==> config.mk <==
export PLATFORM = ihp-sg13g2
export DESIGN_NAME = cart_bus_responder
export DESIGN_NICKNAME = d
export VERILOG_FILES = /design/src/rtl/cart_bus_pkg.sv /design/src/rtl/mbc1_regs.sv /design/src/rtl/cart_bus_responder.sv
export SDC_FILE = /design/constraint.sdc
export NUM_CORES = 1
export LEC_CHECK = 0
export ABC_AREA = 1
export BUFFER_PORTS_ARGS = -buffer_cell sg13g2_buf_2
export CAP_MARGIN = 10
export CORE_MARGIN = 17
export CORE_UTILIZATION = 43
export CTS_CLUSTER_SIZE = 7
export DETAILED_ROUTE_END_ITERATION = 8
export GPL_ROUTABILITY_DRIVEN = 0
export PLACE_DENSITY = 0.82
export SLEW_MARGIN = 10
export SYNTH_ARGS = -nofsm -noshare
export SYNTH_HDL_FRONTEND = slang
export SYNTH_HIERARCHICAL = 1
export SYNTH_SLANG_ARGS = --single-unit
==> constraint.sdc <==
create_clock -name clk -period 1.15 [get_ports clk]
set_clock_uncertainty 0.1 [all_clocks]
set_input_delay 0.23 -clock clk [delete_from_list [all_inputs] [get_ports clk]]
set_output_delay 0.23 -clock clk [all_outputs]
set_load 0.03 [all_outputs]
==> src/rtl/cart_bus_pkg.sv <==
// Shared constants for the cartridge bus responder: address ranges, MBC1
// register regions (selected by a[14:13]) and the 4-phase bus encoding.
package cart_bus_pkg;

  localparam logic [15:0] CROM_BASE  = 16'h0000;
  localparam logic [15:0] CROM_LIMIT = 16'h7FFF;
  localparam logic [15:0] VRAM_BASE  = 16'h8000;
  localparam logic [15:0] VRAM_LIMIT = 16'h9FFF;
  localparam logic [15:0] CRAM_BASE  = 16'hA000;
  localparam logic [15:0] CRAM_LIMIT = 16'hBFFF;
  localparam logic [15:0] WRAM_BASE  = 16'hC000;
  localparam logic [15:0] WRAM_LIMIT = 16'hDFFF;

  localparam logic [1:0] MBC_RAM_EN  = 2'd0;
  localparam logic [1:0] MBC_BANK_LO = 2'd1;
  localparam logic [1:0] MBC_BANK_HI = 2'd2;
  localparam logic [1:0] MBC_MODE    = 2'd3;

  typedef enum logic [1:0] {
    PH_ADDR = 2'd0,
    PH_PPU0 = 2'd1,
    PH_CPU  = 2'd2,
    PH_PPU1 = 2'd3
  } phase_t;

  function automatic logic in_range(input logic [15:0] x, input logic [15:0] lo,
                                    input logic [15:0] hi);
    return (x >= lo) && (x <= hi);
  endfunction

endpackage

==> src/rtl/mbc1_regs.sv <==
// MBC1 bank registers and the ROM / cartridge-RAM address mapping.
// Only instantiated when CART_MBC1_EN is defined.
module mbc1_regs
  import cart_bus_pkg::*;
#(
  parameter int ROM_AW  = 21,
  parameter int CRAM_AW = 15
) (
  input  logic               clk,
  input  logic               rst,
  input  logic               we,
  input  logic [14:0]        a,
  input  logic [4:0]         d,
  output logic               ram_en,
  output logic [ROM_AW-1:0]  rom_a,
  output logic [CRAM_AW-1:0] cram_a
);

  logic [4:0]  bank_lo;
  logic [1:0]  bank_hi;
  logic        mode;
  logic [1:0]  hi_sel;
  logic [20:0] rom_full;
  logic [14:0] cram_full;

  always_ff @(posedge clk or posedge rst) begin
    if (rst) begin
      ram_en  <= 1'b0;
      bank_lo <= 5'd1;
      bank_hi <= 2'd0;
      mode    <= 1'b0;
    end else if (we) begin
      case (a[14:13])
        MBC_RAM_EN:  ram_en  <= (d[3:0] == 4'hA);
        MBC_BANK_LO: bank_lo <= (d == 5'd0) ? 5'd1 : d;
        MBC_BANK_HI: bank_hi <= d[1:0];
        MBC_MODE:    mode    <= d[0];
        default: ;
      endcase
    end
  end

  // bank_hi only reaches the fixed 0000-3FFF window and cart RAM in mode 1
  assign hi_sel    = mode ? bank_hi : 2'b00;
  assign rom_full  = a[14] ? {bank_hi, bank_lo, a[13:0]} : {hi_sel, 5'b0, a[13:0]};
  assign cram_full = {hi_sel, a[12:0]};

  if (ROM_AW > 21) begin : g_rom_pad
    assign rom_a = {{(ROM_AW-21){1'b0}}, rom_full};
  end else begin : g_rom_trunc
    assign rom_a = rom_full[ROM_AW-1:0];
  end

  if (CRAM_AW > 15) begin : g_cram_pad
    assign cram_a = {{(CRAM_AW-15){1'b0}}, cram_full};
  end else begin : g_cram_trunc
    assign cram_a = cram_full[CRAM_AW-1:0];
  end

endmodule

==> src/rtl/cart_bus_responder.sv <==
// Board-side responder for the multiplexed chip bus: phase tracking, address
// decode and memory strobes. Define CART_MBC1_EN for MBC1 banking.
//
// phase   | meaning
// PH_ADDR | cale high, address latched, bus idle
// PH_PPU0 | PPU read from live address
// PH_CPU  | CPU read/write decoded from latched address
// PH_PPU1 | PPU read from live address
module cart_bus_responder
  import cart_bus_pkg::*;
#(
  parameter int ROM_AW  = 21,
  parameter int CRAM_AW = 15
) (
  input  logic               clk,
  input  logic               rst,
  input  logic [15:0]        a,
  input  logic [7:0]         dout,
  input  logic               doe,
  input  logic               wr,
  input  logic               cale,
  input  logic               cs,
  output logic [7:0]         din,
  output logic [13:0]        vram_a,
  input  logic [7:0]         vram_q,
  output logic [7:0]         vram_wd,
  output logic               vram_we,
  output logic [ROM_AW-1:0]  rom_a,
  input  logic [7:0]         rom_q,
  output logic [CRAM_AW-1:0] cram_a,
  input  logic [7:0]         cram_q,
  output logic [7:0]         cram_wd,
  output logic               cram_we,
  output logic               locked,
  output logic               sync_err
);

  phase_t      phase, phase_nxt;
  logic        locked_nxt;
  logic [15:0] addr_lat, addr_lat_nxt;
  logic [1:0]  phase_inc;
  logic        viol;
  logic        wr_ok, ram_en, mbc_we;
  logic        lat_crom, lat_cram, lat_vram, lat_wram, live_vram;
  logic        unused_doe;

  always_ff @(posedge clk or posedge rst) begin
    if (rst) begin
      phase    <= PH_ADDR;
      locked   <= 1'b0;
      addr_lat <= 16'h0000;
    end else begin
      phase    <= phase_nxt;
      locked   <= locked_nxt;
      addr_lat <= addr_lat_nxt;
    end
  end

  // Any cale while unlocked acquires lock; a violation while locked drops it
  always_comb begin
    phase_inc    = phase + 2'd1;
    phase_nxt    = phase_t'(phase_inc);
    locked_nxt   = locked;
    addr_lat_nxt = addr_lat;
    viol         = locked && (cale ? (phase != PH_ADDR) : (phase == PH_ADDR));
    if (cale) begin
      addr_lat_nxt = a;
      phase_nxt    = PH_PPU0;
      locked_nxt   = 1'b1;
    end
    if (viol) locked_nxt = 1'b0;
  end

  assign sync_err  = viol;
  assign wr_ok     = locked && (phase == PH_CPU) && wr && !viol;
  assign lat_crom  = (addr_lat <= CROM_LIMIT);
  assign lat_cram  = in_range(addr_lat, CRAM_BASE, CRAM_LIMIT);
  assign lat_vram  = in_range(addr_lat, VRAM_BASE, VRAM_LIMIT);
  assign lat_wram  = in_range(addr_lat, WRAM_BASE, WRAM_LIMIT);
  assign live_vram = in_range(a, VRAM_BASE, VRAM_LIMIT);

  always_comb begin
    din     = 8'hFF;
    vram_a  = {addr_lat[14], addr_lat[12:0]};
    vram_we = 1'b0;
    cram_we = 1'b0;
    mbc_we  = 1'b0;
    if (locked) begin
      case (phase)
        PH_PPU0, PH_PPU1: begin
          vram_a = {a[14], a[12:0]};
          if (live_vram) din = vram_q;
        end
        PH_CPU: begin
          if (cs) begin
            if (lat_crom) begin
              din    = rom_q;
              mbc_we = wr_ok;
            end else if (lat_cram && ram_en) begin
              din     = cram_q;
              cram_we = wr_ok;
            end
          end else if (lat_vram || lat_wram) begin
            din     = vram_q;
            vram_we = wr_ok;
          end
        end
        default: ;
      endcase
    end
  end

  assign vram_wd    = dout;
  assign cram_wd    = dout;
  assign unused_doe = doe;

`ifdef CART_MBC1_EN
  mbc1_regs #(
    .ROM_AW (ROM_AW),
    .CRAM_AW(CRAM_AW)
  ) u_mbc1_regs (
    .clk   (clk),
    .rst   (rst),
    .we    (mbc_we),
    .a     (addr_lat[14:0]),
    .d     (dout[4:0]),
    .ram_en(ram_en),
    .rom_a (rom_a),
    .cram_a(cram_a)
  );
`else
  logic unused_mbc_we;
  assign unused_mbc_we = mbc_we;
  assign ram_en        = 1'b1;

  if (ROM_AW > 15) begin : g_rom_pad
    assign rom_a = {{(ROM_AW-15){1'b0}}, addr_lat[14:0]};
  end else begin : g_rom_trunc
    assign rom_a = addr_lat[ROM_AW-1:0];
  end

  if (CRAM_AW > 13) begin : g_cram_pad
    assign cram_a = {{(CRAM_AW-13){1'b0}}, addr_lat[12:0]};
  end else begin : g_cram_trunc
    assign cram_a = addr_lat[CRAM_AW-1:0];
  end
`endif

endmodule

==> metrics.csv <==
stage;metric;value;unit
finish;commonest non-fill, non-tap cells in the layout;buf_2 (92), nand2_1 (29), inv_1 (27), a21oi_1 (19), buf_8 (19);
synth;top cell type by total area after synthesis;dfrbpq_1;
power;leakage power;156;nW
finish;Area Growth Syn to Fin;45.9;%
timing;FMAX;773;MHz
worst_setup_path;Worst EP required;0.82;ns
cts;hold-fix buffers at CTS;0;
floorplanning;Core Area;6060;µm²
floorplanning;IO Count;132;
finish;Nets;393;
placement;IO buf count;98;
synth;Avg Cell Area, Syn;11.1;µm²
worst_setup_path;Crit Path Class;flip-flop to output pin;
detailed_routing;Metal4 wire length;332;µm
power;Worst VDD drop;15.1;mV
timing;RSZ-0062 raised after global routing;true;
placement;HPWL Detailed;6150;µm
cts;clk root buf;buf_4;
synth;largest cells by area after synthesis;dfrbpq_1 (33%), buf_1 (15%), nand2_1 (9.3%);
floorplanning;Die Ht;115;µm
detailed_routing;initial drt markers;46;
detailed_routing;drt first pass iters;4;
cts;H-tree levels;2;
timing;pins over their fanout limit;0;
detailed_routing;Metal3 wire len;2600;µm
worst_setup_path;CP arrival;0.96;ns
floorplanning;tap cells;0;
detailed_routing;Antenna Nets Post-Route;0;
synth;flops & latches, synth;19;
global_routing;largest net degree at the start of global routing;9;
detailed_routing;vias per cell;5.08;
cts;Reg clk slew, reported paths;0.04;ns
power;PD cells;632;nW/µm²
synth;number of synthesis warnings;3;
floorplanning;Initial Utilization;46.2;%
placement;Area after DPL;3490;µm²
timing;Tmin final;1.29;ns
floorplanning;die area;13100;µm²
synth;Yosys top cell area share;33.3;%
global_routing;gr usage total;7.59;%
timing;final worst slack;-0.144;ns
finish;most common cell after layout, fill and taps aside;buf_2;
worst_setup_path;startpoint types;flip-flop;
timing;Final period util;113;%
synth;Synth Cell Area;2800;µm²
cts;TritonCTS Buffers;5;
finish;cell area after layout;4080;µm²
detailed_routing;drt drc;0;
detailed_routing;vias;1727;
cts;clk sinks;19;
run_status;failing checks;setup timing;
worst_setup_path;element type at the critical path end;output pin;
finish;fraction of layout cells with a size suffix above 1;45.9;%
timing;Fin Hold WS;0.118;ns
timing;setup TNS;-1.74;ns
global_routing;global-route wire length before repair;11000;µm
detailed_routing;Metal2 WL;4790;µm
flow_run;Max Cap Violations;0;
global_routing;number of global-route vias before repair;1701;
detailed_routing;final WL;7720;µm
timing;final setup fails;25;
synth;Post-Syn Instances;252;
timing;Slew Viols, Final;0;
global_routing;GR Overflow Total;0;
cts;CTS Buffer Depth;2;
floorplanning;Die Wd;115;µm
timing;max_slew headroom;93.1;%
synth;Synth cell types;20;
run_status;outcome;finished, violations left;
hold_path;worst hold path class;input pin to flip-flop;
cts;Clock Latency Late Sink;0.19;ns
cts;CTS tree;done;
global_routing;initial antenna violation count;0;
floorplanning;Rows;20;
timing;Fin. Hold Viols;0;
timing;Slew @ Worst Pin;0.174;ns
synth;register area share after synthesis;33.3;%
finish;ANT cells;0;
worst_setup_path;crit-path max FO;8;
detailed_routing;Routed WL per cell;22.7;µm
-- cells in the mapped netlist (all sizes together) --
cell and number:
buf 60, nand2 39, inv 29, nor2 26
a21oi 24, dfrbpq 19, nand3 17, o21ai 15
nand2b 9, nor3 9, nor2b 2, a22oi 1
tielo 1, xnor2 1
-- final timing paths --
| path | from | end | slack (ns) | cells after the start |
|---|---|---|---|---|
| max reg2reg | phase[0]$_DFF_PP0_ | locked$_DFFE_PP0P_ | 0.26 | 7 |
| min in group asynchronous | rst | addr_lat[0]$_DFFE_PP0P_ | 0.22 | 2 |
| min | a[10] | addr_lat[10]$_DFFE_PP0P_ | 0.12 | 3 |
| min reg2reg | phase[1]$_DFF_PP0_ | phase[1]$_DFF_PP0_ | 0.19 | 1 |
| max in group asynchronous | rst | addr_lat[14]$_DFFE_PP0P_ | 0.51 | 3 |
| max | addr_lat[15]$_DFFE_PP0P_ | din[5] | -0.14 | 7 |
-- critical path, cell delays in order, from the launching register on --
cell,delay (ns)
dfrbpq_2,0.24
inv_8,0.04
nor3_2,0.12
buf_8,0.11
nand2_1,0.07
nand3_1,0.05
nand2_1,0.05
buf_4,0.09
-- report_power, final --
part           switching [W]  internal [W]
combinational       0.000653      0.000590
sequential         0.0000417      0.000957
clock               0.000155      0.000182
-- logic make-up after synthesis --
family / share of synthesized area [%]
buf+inv: 23.2
xor+xnor: 0.519
compound gates: 13.0
other cells: 0.259
simple gates: 29.8
flops: 33.3
-- routing by layer --
layer	share of wire (%)	track usage, %	up-vias
Metal1	-	-	923
Metal4	4.3	0.0368	0
Metal3	34	9.74	50
Metal5	0	0	-
Metal2	62	22.1	754
-- metrics by stage --
stage	power, W	setup WS, ns	std cells	utilization [%]
finish	0.00258	-0.144	340	67.4
global route	0.00269	-0.205	340	67.4
CTS	0.00254	-0.112	338	66.0
detailed placement	0.00189	-0.0340	321	57.5
global placement	0.00188	-0.0165	321	57.5
floorplan	0.00161	0.00265	259	-
-- flip-flops by register name, summed over array words and instances (netlist names) --
signal	count
locked	1
addr_lat	16
phase	2
-- final cells by class --
cell class | count | area, µm²
clock inverter | 1 | 5.44
tie | 8 | 58.1
fill | 317 | 1980
sequential | 19 | 940
clock buffer | 7 | 87.1
inverter | 29 | 174
multi-input combinational | 143 | 1290
timing repair buffer | 133 | 1530
-- repair_timing --
item,in CTS,in global routing
pin swaps,9,11
gates resized for setup,56,10
setup endpoints to repair,25,25
setup buffers,29,2
Power figures use the tool's default switching activity.
